The PDK used here is ASAP7 with modified .lib files: the timing, capacitance and power values were changed, while the .lef, .gds and wire RC files are unchanged. All results below are for the modified .lib, and differ from what the original PDK gives.

**src/rtl/mem_row_streamer.sv**
```systemverilog
// Read-side row sequencer: issues consecutive memory reads, absorbs the one-cycle
// read latency through a 2-entry skid FIFO and presents rows as a valid/ready stream.
module mem_row_streamer #(
    parameter  int WIDTH = 8,
    parameter  int DEPTH = 64,
    localparam int AW    = $clog2(DEPTH)
) (
    input  logic             clock,
    input  logic             reset,
    input  logic             start,
    input  logic [AW-1:0]    base_addr,
    input  logic [AW:0]      row_count,
    output logic             busy,
    output logic             done,
    output logic             mem_rden,
    output logic [AW-1:0]    mem_rdaddress,
    input  logic [WIDTH-1:0] mem_q,
    output logic [WIDTH-1:0] out_data,
    output logic             out_valid,
    input  logic             out_ready,
    output logic             out_last
);

    typedef enum logic [0:0] {
        IDLE = 1'b0,
        RUN  = 1'b1
    } state_t;

    localparam logic [AW:0]   DEPTH_W  = (AW+1)'(DEPTH);
    localparam logic [AW-1:0] ADDR_MAX = AW'(DEPTH - 1);
    localparam logic [AW-1:0] ADDR_ONE = {{(AW-1){1'b0}}, 1'b1};
    localparam logic [AW:0]   CNT_ONE  = {{AW{1'b0}}, 1'b1};

    state_t           r_state;
    state_t           w_state_nxt;
    logic [AW-1:0]    r_addr;
    logic [AW-1:0]    r_last_addr;
    logic [AW:0]      r_remaining;
    logic [AW:0]      r_issued;
    logic             r_pending;
    logic             r_pend_last;
    logic [WIDTH-1:0] r_fifo_data [2];
    logic [1:0]       r_fifo_last;
    logic             r_rd_ptr;
    logic             r_wr_ptr;
    logic [1:0]       r_occ;

    logic             w_pop;
    logic             w_rden;
    logic             w_done;
    logic             w_start_acc;
    logic             w_final_rd;
    logic [2:0]       w_level;
    logic [2:0]       w_limit;
    logic [AW:0]      w_count_sat;

    assign w_pop       = (r_occ != 2'd0) & out_ready;
    assign w_level     = {1'b0, r_occ} + {2'b00, r_pending};
    assign w_limit     = 3'd2 + {2'b00, w_pop};
    assign w_rden      = (r_state == RUN) & (r_issued < r_remaining) & (w_level < w_limit);
    assign w_start_acc = (r_state == IDLE) & start;
    assign w_final_rd  = ((r_issued + CNT_ONE) == r_remaining);
    assign w_count_sat = (row_count > DEPTH_W) ? DEPTH_W : row_count;

    assign busy          = (r_state == RUN);
    assign done          = w_done;
    assign mem_rden      = w_rden;
    assign mem_rdaddress = w_rden ? r_addr : r_last_addr;
    assign out_valid     = (r_occ != 2'd0);
    assign out_data      = r_fifo_data[r_rd_ptr];
    assign out_last      = r_fifo_last[r_rd_ptr];

    // State register.
    always_ff @(posedge clock or posedge reset) begin
        if (reset) begin
            r_state <= IDLE;
        end else begin
            r_state <= w_state_nxt;
        end
    end

    // Next-state and done pulse; a zero-length transfer finishes in its first RUN cycle.
    always_comb begin
        w_state_nxt = r_state;
        w_done      = 1'b0;
        case (r_state)
            IDLE: begin
                if (start) begin
                    w_state_nxt = RUN;
                end else begin
                    w_state_nxt = IDLE;
                end
            end
            RUN: begin
                if ((r_remaining == {(AW+1){1'b0}}) || (w_pop && out_last)) begin
                    w_done      = 1'b1;
                    w_state_nxt = IDLE;
                end else begin
                    w_state_nxt = RUN;
                end
            end
            default: begin
                w_state_nxt = IDLE;
            end
        endcase
    end

    // Read issue bookkeeping and the one-cycle latency tracker.
    always_ff @(posedge clock or posedge reset) begin
        if (reset) begin
            r_addr      <= {AW{1'b0}};
            r_last_addr <= {AW{1'b0}};
            r_remaining <= {(AW+1){1'b0}};
            r_issued    <= {(AW+1){1'b0}};
            r_pending   <= 1'b0;
            r_pend_last <= 1'b0;
        end else begin
            if (w_start_acc) begin
                r_addr      <= base_addr;
                r_remaining <= w_count_sat;
                r_issued    <= {(AW+1){1'b0}};
            end else if (w_rden) begin
                r_addr      <= (r_addr == ADDR_MAX) ? {AW{1'b0}} : (r_addr + ADDR_ONE);
                r_issued    <= r_issued + CNT_ONE;
            end
            if (w_rden) begin
                r_last_addr <= r_addr;
            end
            r_pending   <= w_rden;
            r_pend_last <= w_rden & w_final_rd;
        end
    end

    // Two-entry FIFO of {data, last}; push and pop may coincide.
    always_ff @(posedge clock or posedge reset) begin
        if (reset) begin
            r_fifo_data[0] <= {WIDTH{1'b0}};
            r_fifo_data[1] <= {WIDTH{1'b0}};
            r_fifo_last    <= 2'b00;
            r_rd_ptr       <= 1'b0;
            r_wr_ptr       <= 1'b0;
            r_occ          <= 2'd0;
        end else begin
            if (r_pending) begin
                r_fifo_data[r_wr_ptr] <= mem_q;
                r_fifo_last[r_wr_ptr] <= r_pend_last;
                r_wr_ptr              <= ~r_wr_ptr;
            end
            if (w_pop) begin
                r_rd_ptr <= ~r_rd_ptr;
            end
            if (r_pending && !w_pop) begin
                r_occ <= r_occ + 2'd1;
            end else if (!r_pending && w_pop) begin
                r_occ <= r_occ - 2'd1;
            end
        end
    end

endmodule

```
**config.mk**
```make
export PLATFORM = asap7
export DESIGN_NAME = mem_row_streamer
export DESIGN_NICKNAME = d
export VERILOG_FILES = /design/src/rtl/mem_row_streamer.sv
export SDC_FILE = /design/constraint.sdc
export NUM_CORES = 1
export LEC_CHECK = 0
export BUFFER_PORTS_ARGS = -buffer_cell BUFx4_ASAP7_75t_R
export CORE_ASPECT_RATIO = 1.4
export CORE_UTILIZATION = 64
export CORNER = TC
export CTS_BUF_LIST = BUFx2_ASAP7_75t_R BUFx4_ASAP7_75t_R BUFx8_ASAP7_75t_R
export DETAILED_ROUTE_END_ITERATION = 10
export GPL_TIMING_DRIVEN = 0
export PLACE_DENSITY_LB_ADDON = 0.05
export SYNTH_ARGS = -nofsm -noshare
export SYNTH_HDL_FRONTEND = slang
export SYNTH_SLANG_ARGS = --single-unit
export TC_NLDM_LIB_FILES = /design/modified/asap7sc7p5t_AO_RVT_TT_nldm_211120.lib /design/modified/asap7sc7p5t_INVBUF_RVT_TT_nldm_220122.lib /design/modified/asap7sc7p5t_OA_RVT_TT_nldm_211120.lib /design/modified/asap7sc7p5t_SIMPLE_RVT_TT_nldm_211120.lib /design/modified/asap7sc7p5t_SEQ_RVT_TT_nldm_220123.lib
export TNS_END_PERCENT = 100
```
**constraint.sdc**
```tcl
# times in ps, capacitances in fF
create_clock -name clock -period 1280 [get_ports clock]
set_input_delay 320 -clock clock [delete_from_list [all_inputs] [get_ports clock]]
set_output_delay 320 -clock clock [all_outputs]
set_load 3 [all_outputs]
```
**asap7_excerpts/config.mk**
```make
# From asap7/config.mk (excerpt)
# A value set with ?= is a default, which the design's own settings replace.
export DONT_USE_CELLS          = *x1p*_ASAP7* *xp*_ASAP7*
export DONT_USE_CELLS          += SDF* ICG*
export MIN_ROUTING_LAYER       ?= M2
export MIN_CLK_ROUTING_LAYER   ?= M4
export MAX_ROUTING_LAYER       ?= M7
```
**asap7_excerpts/tech.lef**
```lef
# From asap7/lef/asap7_tech_1x_201209.lef (excerpt)
LAYER M2
  TYPE ROUTING ;
  DIRECTION HORIZONTAL ;
  WIDTH 0.018 ;
  PITCH 0.045 0.036 ;
END M2
LAYER M3
  TYPE ROUTING ;
  DIRECTION VERTICAL ;
  PITCH 0.036 ;
  WIDTH 0.018 ;
END M3
LAYER M4
  TYPE ROUTING ;
  DIRECTION HORIZONTAL ;
  PITCH 0.048 ;
  WIDTH 0.024 ;
END M4
LAYER M5
  TYPE ROUTING ;
  DIRECTION VERTICAL ;
  PITCH 0.048 ;
  WIDTH 0.024 ;
END M5
LAYER M6
  TYPE ROUTING ;
  DIRECTION HORIZONTAL ;
  PITCH 0.064 ;
  WIDTH 0.032 ;
END M6
LAYER M7
  TYPE ROUTING ;
  DIRECTION VERTICAL ;
  PITCH 0.064 ;
  WIDTH 0.032 ;
  TYPE ROUTING ;
  DIRECTION VERTICAL ;
END M7
# From asap7/lef/asap7sc7p5t_28_R_1x_220121a.lef (excerpt)
SITE asap7sc7p5t
  CLASS CORE ;
  SIZE 0.054 BY 0.270 ;
END asap7sc7p5t
```
**asap7_excerpts/setRC.tcl**
```tcl
# From asap7/setRC.tcl (excerpt)
# kohm/um and fF/um, for estimates until the routed wires are extracted.
set_layer_rc -layer M2 -resistance 4.62311E-02 -capacitance 1.84542E-01
set_layer_rc -layer M3 -resistance 3.63251E-02 -capacitance 1.53955E-01
set_layer_rc -layer M4 -resistance 2.03083E-02 -capacitance 1.89434E-01
set_layer_rc -layer M5 -resistance 1.93005E-02 -capacitance 1.71593E-01
set_layer_rc -layer M6 -resistance 1.18619E-02 -capacitance 1.76146E-01
set_layer_rc -layer M7 -resistance 1.25311E-02 -capacitance 1.47030E-01
set_wire_rc -signal -resistance 3.23151E-02 -capacitance 1.73323E-01
set_wire_rc -clock -resistance 5.13971E-02 -capacitance 1.44549E-01
```
**asap7_excerpts/modified/cells.lib**
```liberty
/* modified .lib: these are not the original PDK's values */
/* An excerpt, not the whole library; the values are the modified ones that the flow read. It holds,
   for a selection of cell families, the type with the most total area after synthesis of run 1. It
   also covers part of the worst setup path after synthesis of run 1. Delay tables are given for
   some arcs of that path, cut to the rows and columns near its slews and loads. Of an arc's
   conditions, only those that set its delay on the path are kept. Further tables are examples, with
   their first few index points only. Units and nominal conditions, the same in each file, are given
   once. Other cells, attributes and tables are omitted. */
/* /design/modified/asap7sc7p5t_AO_RVT_TT_nldm_211120.lib (modified) */
library (asap7sc7p5t_AO_RVT_TT_nldm_211120) {
  delay_model : table_lookup;
  capacitive_load_unit (1,ff);
  leakage_power_unit : "1pW";
  time_unit : "1ps";
  voltage_unit : "1V";
  nom_voltage : 0.7;
  lu_table_template (delay_template_7x7_x1) {
    variable_1 : input_net_transition;
    variable_2 : total_output_net_capacitance;
  }
  cell (AO21x1_ASAP7_75t_R) {
    area : 0.08748;
    leakage_power () {
      value : 132.253;
    }
    pin (Y) {
      direction : output;
      function : "(A1 * A2) + (B)";
      max_capacitance : 46.08;
      timing () {
        related_pin : "A1";
        timing_sense : positive_unate;
        timing_type : combinational;
        cell_fall (delay_template_7x7_x1) {
          index_1 ("5, 10");
          index_2 ("0.72, 1.44");
          values ( \
            "33.1012, 38.2047", \
            "35.5631, 40.6731" \
          );
        }
      }
    }
    pin (A1) {
      direction : input;
      capacitance : 0.567145;
      rise_capacitance : 0.567145;
      fall_capacitance : 0.558429;
    }
    pin (A2) {
      direction : input;
      capacitance : 0.58142;
      rise_capacitance : 0.58142;
      fall_capacitance : 0.581002;
    }
    pin (B) {
      direction : input;
      capacitance : 0.582152;
      rise_capacitance : 0.5758;
      fall_capacitance : 0.582152;
    }
  }
}
/* /design/modified/asap7sc7p5t_INVBUF_RVT_TT_nldm_220122.lib (modified) */
library (asap7sc7p5t_INVBUF_RVT_TT_nldm_211120) {
  lu_table_template (delay_template_7x7_x1) {
    variable_1 : input_net_transition;
    variable_2 : total_output_net_capacitance;
  }
  cell (BUFx6f_ASAP7_75t_R) {
    area : 0.1458;
    leakage_power () {
      value : 225.1;
    }
    pin (Y) {
      direction : output;
      function : "A";
      max_capacitance : 184.32;
      timing () {
        related_pin : "A";
        timing_sense : positive_unate;
        timing_type : combinational;
        cell_rise (delay_template_7x7_x1) {
          index_1 ("20, 40");
          index_2 ("5.76, 11.52");
          values ( \
            "32.977, 39.2959", \
            "40.5141, 46.9025" \
          );
        }
      }
    }
    pin (A) {
      direction : input;
      capacitance : 1.47953;
      rise_capacitance : 1.47808;
      fall_capacitance : 1.47953;
    }
  }
  cell (INVx1_ASAP7_75t_R) {
    area : 0.04374;
    leakage_power () {
      value : 45.5313;
    }
    pin (Y) {
      direction : output;
      function : "!A";
      max_capacitance : 46.08;
      timing () {
        related_pin : "A";
        timing_sense : negative_unate;
        timing_type : combinational;
        cell_rise (delay_template_7x7_x1) {
          index_1 ("5, 10, 20");
          index_2 ("0.72, 1.44, 2.88");
          values ( \
            "8.35765, 11.9079, 18.8464", \
            "10.5262, 14.0552, 20.9486", \
            "14.0278, 18.475, 25.6092" \
          );
        }
      }
    }
    pin (A) {
      direction : input;
      capacitance : 0.663323;
      rise_capacitance : 0.663323;
      fall_capacitance : 0.663022;
    }
  }
}
/* /design/modified/asap7sc7p5t_OA_RVT_TT_nldm_211120.lib (modified) */
library (asap7sc7p5t_OA_RVT_TT_nldm_211120) {
  lu_table_template (delay_template_7x7_x1) {
    variable_1 : input_net_transition;
    variable_2 : total_output_net_capacitance;
  }
  power_lut_template (power_template_7x7_x1) {
    variable_1 : input_transition_time;
    variable_2 : total_output_net_capacitance;
  }
  cell (OA211x2_ASAP7_75t_R) {
    area : 0.11664;
    pin (Y) {
      direction : output;
      function : "(A1 * B * C) + (A2 * B * C)";
      max_capacitance : 92.16;
      timing () {
        related_pin : "B";
        timing_sense : positive_unate;
        timing_type : combinational;
        when : "(A1 * A2 * C)";
        cell_fall (delay_template_7x7_x1) {
          index_1 ("10, 20");
          index_2 ("1.44, 2.88");
          values ( \
            "43.4658, 48.2362", \
            "47.3602, 52.1076" \
          );
        }
      }
    }
    pin (A1) {
      direction : input;
      capacitance : 0.575949;
      rise_capacitance : 0.570085;
      fall_capacitance : 0.575949;
    }
    pin (A2) {
      direction : input;
      capacitance : 0.609951;
      rise_capacitance : 0.609648;
      fall_capacitance : 0.609951;
    }
    pin (B) {
      direction : input;
      capacitance : 0.464698;
      rise_capacitance : 0.464698;
      fall_capacitance : 0.457308;
    }
    pin (C) {
      direction : input;
      capacitance : 0.477256;
      rise_capacitance : 0.477256;
      fall_capacitance : 0.46711;
    }
  }
  cell (OA21x2_ASAP7_75t_R) {
    area : 0.10206;
    leakage_power () {
      value : 119.141;
    }
    pin (Y) {
      direction : output;
      function : "(A1 * B) + (A2 * B)";
      max_capacitance : 92.16;
      timing () {
        related_pin : "B";
        timing_sense : positive_unate;
        timing_type : combinational;
        when : "(A1 * !A2)";
        cell_fall (delay_template_7x7_x1) {
          index_1 ("10, 20");
          index_2 ("1.44, 2.88, 5.76, 11.52");
          values ( \
            "22.0779, 25.6001, 31.6803, 43.1101", \
            "26.3228, 29.845, 35.9489, 47.3067" \
          );
        }
      }
      internal_power () {
        related_pin : "B";
        when : "(!A1 * A2)";
        rise_power (power_template_7x7_x1) {
          index_1 ("5, 10, 20");
          index_2 ("1.44, 2.88, 5.76");
          values ( \
            "0.127008, 0.133145, 0.139372", \
            "0.1243, 0.130253, 0.136639", \
            "0.12124, 0.123996, 0.130932" \
          );
        }
      }
    }
    pin (A1) {
      direction : input;
      capacitance : 0.654527;
      rise_capacitance : 0.645631;
      fall_capacitance : 0.654527;
    }
    pin (A2) {
      direction : input;
      capacitance : 0.690171;
      rise_capacitance : 0.68903;
      fall_capacitance : 0.690171;
    }
    pin (B) {
      direction : input;
      capacitance : 0.675732;
      rise_capacitance : 0.675732;
      fall_capacitance : 0.666831;
    }
  }
}
/* /design/modified/asap7sc7p5t_SIMPLE_RVT_TT_nldm_211120.lib (modified) */
library (asap7sc7p5t_SIMPLE_RVT_TT_nldm_211120) {
  lu_table_template (delay_template_7x7_x1) {
    variable_1 : input_net_transition;
    variable_2 : total_output_net_capacitance;
  }
  power_lut_template (power_template_7x7_x1) {
    variable_1 : input_transition_time;
    variable_2 : total_output_net_capacitance;
  }
  cell (AND3x1_ASAP7_75t_R) {
    area : 0.08748;
    leakage_power () {
      value : 58.4408;
    }
    pin (Y) {
      direction : output;
      function : "(A * B * C)";
      max_capacitance : 46.08;
      timing () {
        related_pin : "A";
        timing_sense : positive_unate;
        timing_type : combinational;
        cell_rise (delay_template_7x7_x1) {
          index_1 ("5, 10, 20");
          index_2 ("0.72, 1.44, 2.88");
          values ( \
            "24.3126, 28.511, 35.6912", \
            "25.7509, 30.0019, 37.0995", \
            "28.9323, 33.061, 40.2286" \
          );
        }
      }
    }
    pin (A) {
      direction : input;
      capacitance : 0.725399;
      rise_capacitance : 0.724595;
      fall_capacitance : 0.725399;
    }
    pin (B) {
      direction : input;
      capacitance : 0.680208;
      rise_capacitance : 0.680208;
      fall_capacitance : 0.665554;
    }
    pin (C) {
      direction : input;
      capacitance : 0.679317;
      rise_capacitance : 0.679317;
      fall_capacitance : 0.663311;
    }
  }
  cell (MAJx2_ASAP7_75t_R) {
    area : 0.13122;
    leakage_power () {
      value : 167.145;
    }
    pin (Y) {
      direction : output;
      function : "(A * B) + (A * C) + (B * C)";
      max_capacitance : 92.16;
      timing () {
        related_pin : "A";
        timing_sense : positive_unate;
        timing_type : combinational;
        cell_rise (delay_template_7x7_x1) {
          index_1 ("5, 10");
          index_2 ("1.44, 2.88");
          values ( \
            "41.2143, 48.5276", \
            "44.0198, 51.3186" \
          );
        }
      }
    }
    pin (A) {
      direction : input;
      capacitance : 0.675308;
      rise_capacitance : 0.674897;
      fall_capacitance : 0.675308;
    }
    pin (B) {
      direction : input;
      capacitance : 1.27431;
      rise_capacitance : 1.26421;
      fall_capacitance : 1.27431;
    }
    pin (C) {
      direction : input;
      capacitance : 1.08368;
      rise_capacitance : 1.08368;
      fall_capacitance : 1.08274;
    }
  }
  cell (NAND2x1_ASAP7_75t_R) {
    area : 0.08748;
    leakage_power () {
      value : 78.4625;
    }
    pin (Y) {
      direction : output;
      function : "(!A) + (!B)";
      max_capacitance : 46.08;
      timing () {
        related_pin : "B";
        timing_sense : negative_unate;
        timing_type : combinational;
        cell_fall (delay_template_7x7_x1) {
          index_1 ("20, 40, 80");
          index_2 ("0.72, 1.44");
          values ( \
            "11.3395, 14.5508", \
            "14.3231, 18.7581", \
            "17.739, 23.7406" \
          );
        }
      }
      internal_power () {
        related_pin : "B";
        rise_power (power_template_7x7_x1) {
          index_1 ("5, 10");
          index_2 ("0.72, 1.44");
          values ( \
            "0.230735, 0.239914", \
            "0.221658, 0.228849" \
          );
        }
      }
    }
    pin (A) {
      direction : input;
      capacitance : 1.15851;
      rise_capacitance : 1.15851;
      fall_capacitance : 1.11615;
    }
    pin (B) {
      direction : input;
      capacitance : 1.15869;
      rise_capacitance : 1.15695;
      fall_capacitance : 1.15869;
    }
  }
  cell (NOR2x1_ASAP7_75t_R) {
    area : 0.08748;
    leakage_power () {
      value : 80.4215;
    }
    pin (Y) {
      direction : output;
      function : "(!A * !B)";
      max_capacitance : 46.08;
      timing () {
        related_pin : "A";
        timing_sense : negative_unate;
        timing_type : combinational;
        cell_rise (delay_template_7x7_x1) {
          index_1 ("5, 10, 20");
          index_2 ("0.72, 1.44, 2.88");
          values ( \
            "10.2557, 13.356, 19.4637", \
            "11.9173, 15.042, 21.1814", \
            "14.5553, 18.0323, 24.2046" \
          );
        }
      }
    }
    pin (A) {
      direction : input;
      capacitance : 1.22166;
      rise_capacitance : 1.17577;
      fall_capacitance : 1.22166;
    }
    pin (B) {
      direction : input;
      capacitance : 1.24096;
      rise_capacitance : 1.24096;
      fall_capacitance : 1.23795;
    }
  }
  cell (OR3x1_ASAP7_75t_R) {
    area : 0.08748;
    leakage_power () {
      value : 94.835;
    }
    pin (Y) {
      direction : output;
      function : "(A) + (B) + (C)";
      max_capacitance : 46.08;
      timing () {
        related_pin : "A";
        timing_sense : positive_unate;
        timing_type : combinational;
        cell_rise (delay_template_7x7_x1) {
          index_1 ("5, 10, 20");
          index_2 ("0.72, 1.44, 2.88");
          values ( \
            "14.5021, 17.8378, 24.177", \
            "16.3286, 19.658, 26.0072", \
            "19.4624, 22.7999, 29.156" \
          );
        }
      }
    }
    pin (A) {
      direction : input;
      capacitance : 0.63883;
      rise_capacitance : 0.63883;
      fall_capacitance : 0.636565;
    }
    pin (B) {
      direction : input;
      capacitance : 0.597307;
      rise_capacitance : 0.585082;
      fall_capacitance : 0.597307;
    }
    pin (C) {
      direction : input;
      capacitance : 0.597616;
      rise_capacitance : 0.584251;
      fall_capacitance : 0.597616;
    }
  }
  cell (TIEHIx1_ASAP7_75t_R) {
    area : 0.04374;
    leakage_power () {
      value : 0.824223;
    }
    pin (H) {
      direction : output;
      function : "1";
    }
  }
  cell (XNOR2x2_ASAP7_75t_R) {
    area : 0.16038;
    leakage_power () {
      value : 132.461;
    }
    pin (Y) {
      direction : output;
      function : "(A * B) + (!A * !B)";
      max_capacitance : 92.16;
      timing () {
        related_pin : "A";
        timing_sense : positive_unate;
        timing_type : combinational;
        when : "B";
        cell_rise (delay_template_7x7_x1) {
          index_1 ("5, 10");
          index_2 ("1.44, 2.88");
          values ( \
            "24.1316, 28.2042", \
            "25.404, 29.476" \
          );
        }
      }
    }
    pin (A) {
      direction : input;
      capacitance : 0.885116;
      rise_capacitance : 0.881238;
      fall_capacitance : 0.885116;
    }
    pin (B) {
      direction : input;
      capacitance : 0.855717;
      rise_capacitance : 0.855717;
      fall_capacitance : 0.760551;
    }
  }
}
/* /design/modified/asap7sc7p5t_SEQ_RVT_TT_nldm_220123.lib (modified) */
library (asap7sc7p5t_SEQ_RVT_TT_nldm_220123) {
  lu_table_template (delay_template_7x7) {
    variable_1 : input_net_transition;
    variable_2 : total_output_net_capacitance;
  }
  power_lut_template (passive_power_template_7x1) {
    variable_1 : input_transition_time;
  }
  cell (DFFASRHQNx1_ASAP7_75t_R) {
    area : 0.37908;
    leakage_power () {
      value : 176.019;
    }
    pin (QN) {
      direction : output;
      function : "IQN";
      max_capacitance : 46.08;
      timing () {
        related_pin : "CLK";
        timing_sense : non_unate;
        timing_type : rising_edge;
        cell_rise (delay_template_7x7) {
          index_1 ("5, 10");
          index_2 ("0.72, 1.44, 2.88");
          values ( \
            "74.3647, 81.8853, 94.2523", \
            "76.8655, 84.3836, 96.7591" \
          );
        }
      }
    }
    pin (CLK) {
      direction : input;
      capacitance : 0.536963;
      rise_capacitance : 0.536963;
      fall_capacitance : 0.534871;
      internal_power () {
        when : "(!D * !RESETN * !SETN * !QN)";
        rise_power (passive_power_template_7x1) {
          index_1 ("5, 10");
          values ( \
            "0.208271, 0.206004" \
          );
        }
      }
    }
    pin (D) {
      direction : input;
      capacitance : 0.651548;
      rise_capacitance : 0.651548;
      fall_capacitance : 0.648156;
    }
    pin (RESETN) {
      direction : input;
      capacitance : 0.858156;
      rise_capacitance : 0.858156;
      fall_capacitance : 0.855296;
    }
    pin (SETN) {
      direction : input;
      capacitance : 1.25216;
      rise_capacitance : 1.2496;
      fall_capacitance : 1.25216;
    }
    ff (IQN,IQNN) {
      clear : "!SETN";
      clocked_on : "CLK";
      next_state : "!D";
      preset : "!RESETN";
    }
  }
}
```
# results with the modified .lib
# Use of the excerpt's cells after synthesis of run 1
[synth_cells_by_type] cell="DFFASRHQNx1" count=51 total_area_um2=19.333
[synth_cells_by_type] cell="OA21x2" count=36 total_area_um2=3.674
[synth_cells_by_type] cell="NAND2x1" count=39 total_area_um2=3.412
[synth_cells_by_type] cell="XNOR2x2" count=13 total_area_um2=2.085
[synth_cells_by_type] cell="AND3x1" count=21 total_area_um2=1.837
[synth_cells_by_type] cell="AO21x1" count=18 total_area_um2=1.575
[synth_cells_by_type] cell="INVx1" count=30 total_area_um2=1.312
[synth_cells_by_type] cell="OA211x2" count=8 total_area_um2=0.933
[synth_cells_by_type] cell="BUFx6f" count=5 total_area_um2=0.729
[synth_cells_by_type] cell="OR3x1" count=7 total_area_um2=0.612
[synth_cells_by_type] cell="NOR2x1" count=5 total_area_um2=0.437
[synth_cells_by_type] cell="MAJx2" count=1 total_area_um2=0.131
[synth_cells_by_type] cell="TIEHIx1" count=1 total_area_um2=0.044
[synth_cells_by_type] cell="other types (18)" count=48 total_area_um2=5.351
[synth_cells_by_type] cell="all cells" count=283 total_area_um2=41.466

# Slew, load and delay along the worst setup path after synthesis of run 1
# OpenSTA, ideal clock, no wires.
[synth_path_start] path_kind="in2out" input_arrival_ps=320.0
[synth_path_arcs] cell="AO21x1" arc="A1 -> Y" edges="fall -> fall" in_slew_ps=0.0 load_cap_fF=0.46 cell_delay_ps=28.8 out_arrival_ps=348.8
[synth_path_arcs] cell="OA211x2" arc="B -> Y" edges="fall -> fall" in_slew_ps=13.8 load_cap_fF=0.67 cell_delay_ps=42.4 out_arrival_ps=391.2
[synth_path_arcs] cell="OA21x2" arc="B -> Y" edges="fall -> fall" in_slew_ps=15.8 load_cap_fF=1.48 cell_delay_ps=24.7 out_arrival_ps=415.8
[synth_path_arcs] cell="BUFx6f" arc="A -> Y" edges="fall -> fall" in_slew_ps=13.6 load_cap_fF=7.45 cell_delay_ps=33.2 out_arrival_ps=449.1
[synth_path_arcs] cell="NAND2x2" arc="B -> Y" edges="fall -> rise" in_slew_ps=19.6 load_cap_fF=3.37 cell_delay_ps=19.7 out_arrival_ps=468.8
[synth_path_arcs] cell="BUFx6f" arc="A -> Y" edges="rise -> rise" in_slew_ps=27.2 load_cap_fF=8.29 cell_delay_ps=38.5 out_arrival_ps=507.3
[synth_path_arcs] cell="BUFx6f" arc="A -> Y" edges="rise -> rise" in_slew_ps=25.0 load_cap_fF=10.73 cell_delay_ps=40.3 out_arrival_ps=547.6
[synth_path_arcs] cell="NAND2x1" arc="B -> Y" edges="rise -> fall" in_slew_ps=30.1 load_cap_fF=0.67 cell_delay_ps=12.6 out_arrival_ps=560.2
[synth_path_arcs] cell="OA21x2" arc="B -> Y" edges="fall -> fall" in_slew_ps=14.3 load_cap_fF=3.65 cell_delay_ps=29.1 out_arrival_ps=589.3
[synth_capture] arrival_ps=589.3 required_time_ps=960.0 path_slack_ps=370.7

# results with the modified .lib
==> results.tsv, run 1 <==
metric	value	unit
outcome	complete, no violations	
crit_fanout	10	
num_vias	2932	
m2_length	238	microns
max_cap_violations	0	
clk_pin_slew	77	ps
period_share	80.2	%
clk-insertion-delay-late	96	ps
ant_nets	0	
startpoint	out_ready	
async_reset_ff_share	100	%
clockBufferDepth	2	
rsz0062_at_grt	no	
synth_area	41.5	sq um
num_rows	34	
fp.dieArea	101	sq um
layout.nets	410	
grt_overflow	0	
first_global_vias	2656	
hp-start	r_last_addr[1]	
crit_required	960	ps
finalPower	332	uW
netlist_instances	283	
drv_slew	0	
setup_viol	0	
end_kind	output pin	
gr-usage-all-layers	9.23	%
synth_fa_ha_area_share	0.316	%
grt_pass1_wl	1210	microns
synthToLayoutAreaGrowth	23.6	%
diodes	0	
dp_cells	446	
tns	0	ps
fin_area	51.2	sq um
start_util	66.9	%
holdCritPathClass	reg2reg	
synth_xor_area_share	6.58	%
crit_type	in2out	
worst_pin_slew	130	ps
synth_comb_area_leader	compound AO/OA/AOI/OAI gates	
ys_seq_area_share	46.6	%
die_h	11.5	microns
power_density	6470	nW/um^2
wirelength	752	microns
dr_wl_m4	73	microns
first_iter_violations	61	
synthFlopType	DFFASRHQNx1	
skew	11.0	ps
slew_headroom	59.3	%
final_cells	454	
post_cts_resized	0	
cts.sinks	51	
core	62.0	sq um
hold_violations	0	
detail_route.vias_per_cell	6.46	
ctsHoldBuffers	0	
wl_per_cell	1.66	microns
cts_root_buffer	BUFx2	
rr_startpoint	r_issued[0]	
drive_above_1_share	37.3	%
highest-signal-layer	M5	
max-vdd-ir-drop	0.00220	V
grt_max_degree	25	
timing.final.crit_period	1027	ps
placed_cell_area	50.6	sq um
htreeDepth	2	
port_buffers	43	
dp_hpwl	587	microns
startpoint_type	input pin	
ios	44	
yosysWarnings	1	
timing.fmax	974	MHz
regToRegSetupSlack	755	ps
m3_wirelength	419	microns
synth-simple-area-share	18.5	%
drt_pass1_iterations	4	
synth_compound_area_share	20.9	%
synth-seq-cells	51	
endpoint	mem_rdaddress[0]	
avgSynthCellArea	0.147	sq um
drc	0	
die_x	8.80	microns
tritoncts	built	
routabilityCongestion	0.564	
cts_setup_buffers	0	
arrival	707	ps
numCtsBuffers	5	
leakagePower	0.0240	uW
r2r_cells	8	
layout_common_cells	51 x DFFASRHQNx1, 51 x TIEHIx1, 43 x BUFx4	
netlist-cell-type-count	31	
timing.rr.end	r_last_addr[5]	
worst max-delay path, cell delays in order:
cell     delay [ps]
BUFx4            40
AO21x1           45
OA211x2          45
OA21x2           25
BUFx6f           35
NAND2x2          22
BUFx6f           41
BUFx6f           44
AOI21x1          29
BUFx4            56
sequential cells by signal (all words and copies together) (netlist names):
signal       flops
busy             1
r_addr           6
r_fifo_data     16
r_fifo_last      2
r_issued         7
r_last_addr      6
r_occ            2
r_pend_last      1
r_pending        1
r_rd_ptr         1
r_remaining      7
r_wr_ptr         1
metal layers:
layer,track usage (%),up-vias
M7,0,-
M6,0,0
M5,2.81,0
M4,2.57,24
M3,21.1,189
M2,18.2,1627
M1,-,1092
cells by family after synthesis:
family | Yosys count
AND/OR/NAND/NOR | 86
XOR/XNOR | 17
other | 1
adder cells (fa/ha/maj) | 1
buffers and inverters | 46
AO/OA/AOI/OAI | 81
flip-flops | 51
worst min path at each step:
stage          cells after the start        endpoint  slack [ps]
3_5_place_dp                       1  r_last_addr[1]          90
5_1_grt                            1  r_last_addr[1]          89
2_1_floorplan                      2  r_fifo_data[0]          98
6_report                           1  r_last_addr[1]          87
3_3_place_gp                       1  r_last_addr[1]          89
4_1_cts                            1  r_last_addr[1]          88
cells in the mapped netlist (all sizes together), types with 2 or more instances:
cell type | count | share of area (%)
OAI22 | 3 | 1.1
AND3 | 21 | 4.4
AND2 | 4 | 0.84
AND4 | 4 | 0.98
AO21 | 20 | 4.3
OR2 | 3 | 0.63
NOR2 | 5 | 1.1
OA21 | 36 | 8.9
AOI21 | 7 | 2.0
XNOR2 | 13 | 5.0
NAND2 | 40 | 8.6
OAI21 | 3 | 0.84
INV | 32 | 3.5
XOR2 | 4 | 1.5
BUF | 14 | 3.6
DFFASRHQN | 51 | 47
OR4 | 2 | 0.49
OA211 | 8 | 2.3
OR3 | 7 | 1.5
stage by stage:
stage / hold WS, ps / utilization (%) / setup slack (ps)
6_report: 87.2 / 82.7 / 253
5_1_grt: 88.8 / 82.7 / 245
4_1_cts: 87.5 / 82.7 / 255
3_5_place_dp: 89.8 / 81.6 / 257
3_3_place_gp: 88.7 / 80.7 / 259
2_1_floorplan: 97.7 / - / 371
report_power, final:
part | internal, uW | switching (uW)
Combinational | 114 | 106
Sequential | 62.0 | 24.7
Clock | 7.78 | 16.8
layout make-up:
type | count | area [sq um]
plain buffers | 14 | 1.47
clock buffers | 6 | 0.539
clock inverters | 2 | 0.146
fillers | 311 | 10.7
inverters | 32 | 1.46
multi-input cells | 185 | 19.2
flip-flops and latches | 51 | 19.3
well taps | 68 | 1.98
tie cells | 51 | 2.23
repair buffers | 45 | 4.91
(Power assumes the default switching activity.)
==> run 2, diff against run 1 <==
--- a/config.mk
+++ b/config.mk
@@ -5,9 +5,10 @@
 export SDC_FILE = /design/constraint.sdc
 export NUM_CORES = 1
 export LEC_CHECK = 0
+export ABC_AREA = 1
 export BUFFER_PORTS_ARGS = -buffer_cell BUFx4_ASAP7_75t_R
 export CORE_ASPECT_RATIO = 1.4
-export CORE_UTILIZATION = 64
+export CORE_UTILIZATION = 60
 export CORNER = TC
 export CTS_BUF_LIST = BUFx2_ASAP7_75t_R BUFx4_ASAP7_75t_R BUFx8_ASAP7_75t_R
 export DETAILED_ROUTE_END_ITERATION = 10
==> constraint.sdc (replaced) <==
# times in ps, capacitances in fF
create_clock -name clock -period 953 [get_ports clock]
set_input_delay 238.25 -clock clock [delete_from_list [all_inputs] [get_ports clock]]
set_output_delay 238.25 -clock clock [all_outputs]
set_load 3 [all_outputs]
# results with the modified .lib
==> run 2 against run 1 <==
Die area increased by 9.3%; global-route usage shrank 0.96 points; sequential share of layout area fell by 1.4 points; largest cell class is now multi-input combinational cells; sequential power fell by 54%; cell area is 3.7% higher; highest routed layer unchanged; combinational power is 79% lower; flip-flop and latch count stayed put; core utilization shrank 6.0 points; setup slack lost 94 ps; count of clock-buffer cells in the layout is 1 lower; synthesized area increased by 4.6%.
==> results.tsv, run 2 <==
metric	value	unit
outcome	complete, no violations	
drive_above_1_share	28.9	%
grt_max_degree	22	
diodes	0	
drc	0	
ant_nets	0	
clockBufferDepth	2	
power_density	2220	nW/um^2
die_h	12.1	microns
setup_viol	0	
placed_cell_area	52.5	sq um
netlist-cell-type-count	26	
synth.most_common_cell	DFFASRHQNx1	
yosys-top-cells-count	51 x DFFASRHQNx1, 39 x NOR2x1, 36 x NAND2x1	
detail_route.vias_per_cell	5.78	
cts_root_buffer	BUFx2	
max_cap_violations	0	
grt_overflow	0	
dr_wl_m4	51	microns
numCtsBuffers	5	
reg_top3	r_fifo_data x16, r_issued x7, r_remaining x7	
rsz0062_at_grt	no	
largest_reg_flops	16	
timing.fmax	1260	MHz
crit_fanout	10	
fin_ws	159	ps
gr-usage-all-layers	8.27	%
holdCritPathClass	reg2reg	
num_rows	36	
ctsHoldBuffers	0	
crit_type	in2out	
largest_register	r_fifo_data	
period_share	83.3	%
port_buffers	43	
htreeDepth	2	
startpoint_type	input pin	
dp_hpwl	560	microns
yosysTopAreaCellShare	44.6	%
preCtsSetupSlack	159	ps
tns	0	ps
async_reset_ff_share	100	%
skew	11.3	ps
drv_slew	0	
leakagePower	0.0330	uW
die_x	9.19	microns
crit_required	715	ps
netlist_instances	295	
worst_pin_slew	127	ps
num_vias	2716	
slew_headroom	60.3	%
post_cts_resized	0	
m2_length	234	microns
first_global_vias	2768	
layout.nets	422	
cts_setup_buffers	0	
core	69.3	sq um
clk-insertion-delay-late	97	ps
drt_pass1_iterations	3	
max-vdd-ir-drop	0.000650	V
end_kind	output pin	
grt_pass1_wl	1210	microns
ios	44	
yosysWarnings	1	
start_util	62.6	%
wl_per_cell	1.47	microns
synthToLayoutAreaGrowth	22.5	%
synth-seq-cells	51	
wirelength	692	microns
first_iter_violations	43	
routabilityCongestion	0.532	
layout_common_cells	51 x DFFASRHQNx1, 51 x TIEHIx1, 43 x BUFx4	
avgSynthCellArea	0.147	sq um
arrival	556	ps
synth_area_leaders	DFFASRHQNx1 45%, OAI21x1 8.1%, NOR2x1 7.9%	
fin_area	53.2	sq um
fp.dieArea	111	sq um
ys_seq_area_share	44.6	%
timing.final.crit_period	794	ps
m3_wirelength	385	microns
synth_area	43.4	sq um
tritoncts	built	
cts.sinks	51	
synth.largest_area_cell	DFFASRHQNx1	
clk_pin_slew	78	ps
hold_violations	0	
synthFlopType	DFFASRHQNx1	
[run 2: worst max-delay path, cell delays in order]
cell and delay, ps:
BUFx4 38, NAND2x2 26, NAND3x1 24, NAND3x1 39, NOR2x1 24, BUFx3 57
NAND2x1 30, OAI21x1 23, BUFx4 52
[run 2: final cells by class]
type                       count  area, sq um
buffer                         8        0.802
clock buffer                   5        0.365
clock inverter                 3        0.248
fill                         380         16.1
inverter                      37         1.66
multi-input combinational    198         21.6
sequential                    51         19.3
tap                           72         2.10
tie                           51         2.23
timing repair buffer          45         4.86
[run 2: per-layer routing]
layer | global-route usage [%] | share of wire (%)
M4 | 2.15 | 7.4
M7 | 0 | 0
M6 | 0 | 0
M3 | 19.3 | 56
M2 | 15.8 | 34
M5 | 2.55 | 3.0
[run 2: path summary, 6_finish.rpt]
path,depth (start not counted),slack [ps],from,endpoint
worst max-delay path,9,159,out_ready,mem_rdaddress[2]
min in group asynchronous,2,150,reset,r_issued[4]
worst min-delay path,1,79,r_last_addr[3],r_last_addr[3]
worst min register to register,1,79,r_last_addr[3],r_last_addr[3]
worst max register to register,8,495,r_issued[5],r_addr[2]
max in group asynchronous,3,683,reset,r_issued[6]
[run 2: cells by family after synthesis]
logic type	synth area share [%]
XOR/XNOR	9.61
other	0.101
AO/OA/AOI/OAI	15.7
flip-flops	44.6
AND/OR/NAND/NOR	24.4
buffers and inverters	5.65
[run 2: where the power goes]
part | internal [uW] | total (uW) | switching, uW | leakage [uW]
combinational | 23.7 | 47.2 | 23.5 | 0.0272
sequential | 37.3 | 40.0 | 2.75 | 0.00542
clock | 7.58 | 31.0 | 23.4 | 0.000438
[run 2: through the flow]
stage               hold slack [ps]  total power [uW]  instances  util, %
floorplan                      81.4              72.0        345        -
global placement               80.0              87.9        460     75.1
detailed placement             81.5              88.8        462     75.8
CTS                            79.2               119        470     76.7
global route                   81.1               122        470     76.7
finish                         79.1               118        470     76.7
==> run 3, diff against run 2 <==
--- a/config.mk
+++ b/config.mk
@@ -5,10 +5,10 @@
 export SDC_FILE = /design/constraint.sdc
 export NUM_CORES = 1
 export LEC_CHECK = 0
-export ABC_AREA = 1
+export ABC_AREA = 0
 export BUFFER_PORTS_ARGS = -buffer_cell BUFx4_ASAP7_75t_R
 export CORE_ASPECT_RATIO = 1.4
-export CORE_UTILIZATION = 60
+export CORE_UTILIZATION = 54
 export CORNER = TC
 export CTS_BUF_LIST = BUFx2_ASAP7_75t_R BUFx4_ASAP7_75t_R BUFx8_ASAP7_75t_R
 export DETAILED_ROUTE_END_ITERATION = 10
==> constraint.sdc (replaced) <==
# times in ps, capacitances in fF
create_clock -name clock -period 675 [get_ports clock]
set_input_delay 168.75 -clock clock [delete_from_list [all_inputs] [get_ports clock]]
set_output_delay 168.75 -clock clock [all_outputs]
set_load 3 [all_outputs]
# results with the modified .lib
==> run 3 against run 2 <==
The run now ends with setup timing unresolved; total power grew to 5.7 times the previous value; critical path type is now reg2out; largest cell class is now sequential cells; first-iteration DRC count shrank 26%; cell area grew 0.41%; sequential power grew to 4.0 times the previous value; flip-flop and latch count is the same.
==> results.tsv, run 3 (synthesized netlist as in run 1, its figures left out) <==
metric	value	unit
drt_pass1_iterations	4	
crit_type	reg2out	
critPathTopFamily	compound AO/OA/AOI/OAI gates	
htreeDepth	2	
cts.sinks	51	
die_h	12.4	microns
fp.dieArea	116	sq um
first_global_vias	2890	
slew_headroom	60.1	%
fin_util	70.8	%
port_buffers	43	
violations	setup timing	
arrival	534	ps
gr-usage-all-layers	8.75	%
numCtsBuffers	5	
clk-insertion-delay-late	99	ps
crit_required	506	ps
grt_pass1_wl	1300	microns
outcome	finished with violations	
timing.final.crit_period	703	ps
power_density	12700	nW/um^2
r2r_cells	10	
final_cells	482	
dp_cells	454	
wirelength	773	microns
max_cap_violations	0	
holdWs	75.3	ps
drc	0	
tritoncts	built	
crit_fanout	8	
tns	-171	ps
period_share	104	%
largest_register	r_fifo_data	
layout.nets	430	
drv_slew	0	
first_iter_violations	32	
critPathMostFrequentCell	AO21x1	
cts_root_buffer	BUFx2	
holdCritPathClass	in2async	
routabilityCongestion	0.540	
start_util	55.0	%
leakagePower	0.0256	uW
setup_viol	7	
timing.fmax	1420	MHz
fin_ws	-27.9	ps
crit_path_cell_trace	AO21x1, AO21x1, OA211x2, OA21x2, BUFx6f, AND3x1, AOI21x1, BUFx4f	
num_rows	38	
end_kind	output pin	
rsz0062_at_grt	yes	
hold_violations	0	
drive_above_1_share	41.1	%
clockBufferDepth	2	
dp_hpwl	579	microns
nFillCells	405	
detail_route.vias_per_cell	5.94	
worst_pin_slew	128	ps
critPathMaxStageDelay	126	ps
slowest_stage	DFFASRHQNx1	
largest_reg_flops	16	
ant_nets	0	
core	75.3	sq um
wl_per_cell	1.60	microns
layout_common_cells	51 x DFFASRHQNx1, 51 x TIEHIx1, 38 x NAND2x1	
max-vdd-ir-drop	0.00298	V
synthToLayoutAreaGrowth	28.7	%
rr_startpoint	r_pending	
die_x	9.41	microns
ios	44	
regToRegSetupSlack	151	ps
crit_buf_inv	2	
grt_overflow	0	
timing.rr.end	r_issued[3]	
startpoint_type	register	
grt_max_degree	24	
diodes	0	
preCtsSetupSlack	-46.5	ps
clk_pin_slew	79	ps
reg_top3	r_fifo_data x16, r_issued x7, r_remaining x7	
num_vias	2863	
skew	10.8	ps
==> run 3: worst max path at each step <==
stage | startpoint | end | cells after the start
final | r_pending | mem_rdaddress[4] | 8
after global routing | r_issued[2] | mem_rdaddress[4] | 8
after CTS | r_issued[4] | mem_rdaddress[4] | 9
after detailed placement | out_ready | mem_rdaddress[5] | 11
after global placement | out_ready | mem_rdaddress[4] | 10
after floorplan | r_issued[0] | mem_rdaddress[5] | 9
==> run 3: what timing repair did <==
action	4_1_cts	5_1_grt
pin swaps	3	4
endpoints found under the setup margin	7	7
gates resized for setup	12	5
cloned	1	0
hold buffers	0	0
setup buffers	17	7
==> run 3: cell type report <==
type | instances | area [sq um] | share of cell area [%]
flip-flops and latches | 51 | 19.3 | 36.2
tie cells | 51 | 2.23 | 4.18
multi-input cells | 185 | 19.2 | 36.1
well taps | 76 | 2.22 | 4.15
inverters | 32 | 1.49 | 2.79
repair buffers | 70 | 7.35 | 13.8
clock buffers | 5 | 0.365 | 0.683
clock inverters | 3 | 0.233 | 0.437
plain buffers | 9 | 0.919 | 1.72
==> run 3: layer usage <==
metal	track usage, %	wire [microns]
M7	0	0
M6	0	0
M5	2.56	22
M4	2.65	54
M3	20.4	426
M2	16.7	269
==> run 3: metrics by stage <==
| step | total power [uW] | instance area, sq um |
|---|---|---|
| floorplan | 492 | 43.7 |
| global placement | 579 | 50.3 |
| detailed placement | 583 | 50.7 |
| CTS | 669 | 53.1 |
| global route | 701 | 53.4 |
| finish | 677 | 53.4 |
==> run 3: report_power, final <==
part / switching [uW] / internal (uW)
Combinational: 219 / 254
Sequential: 43.0 / 117
Clock: 32.8 / 10.4
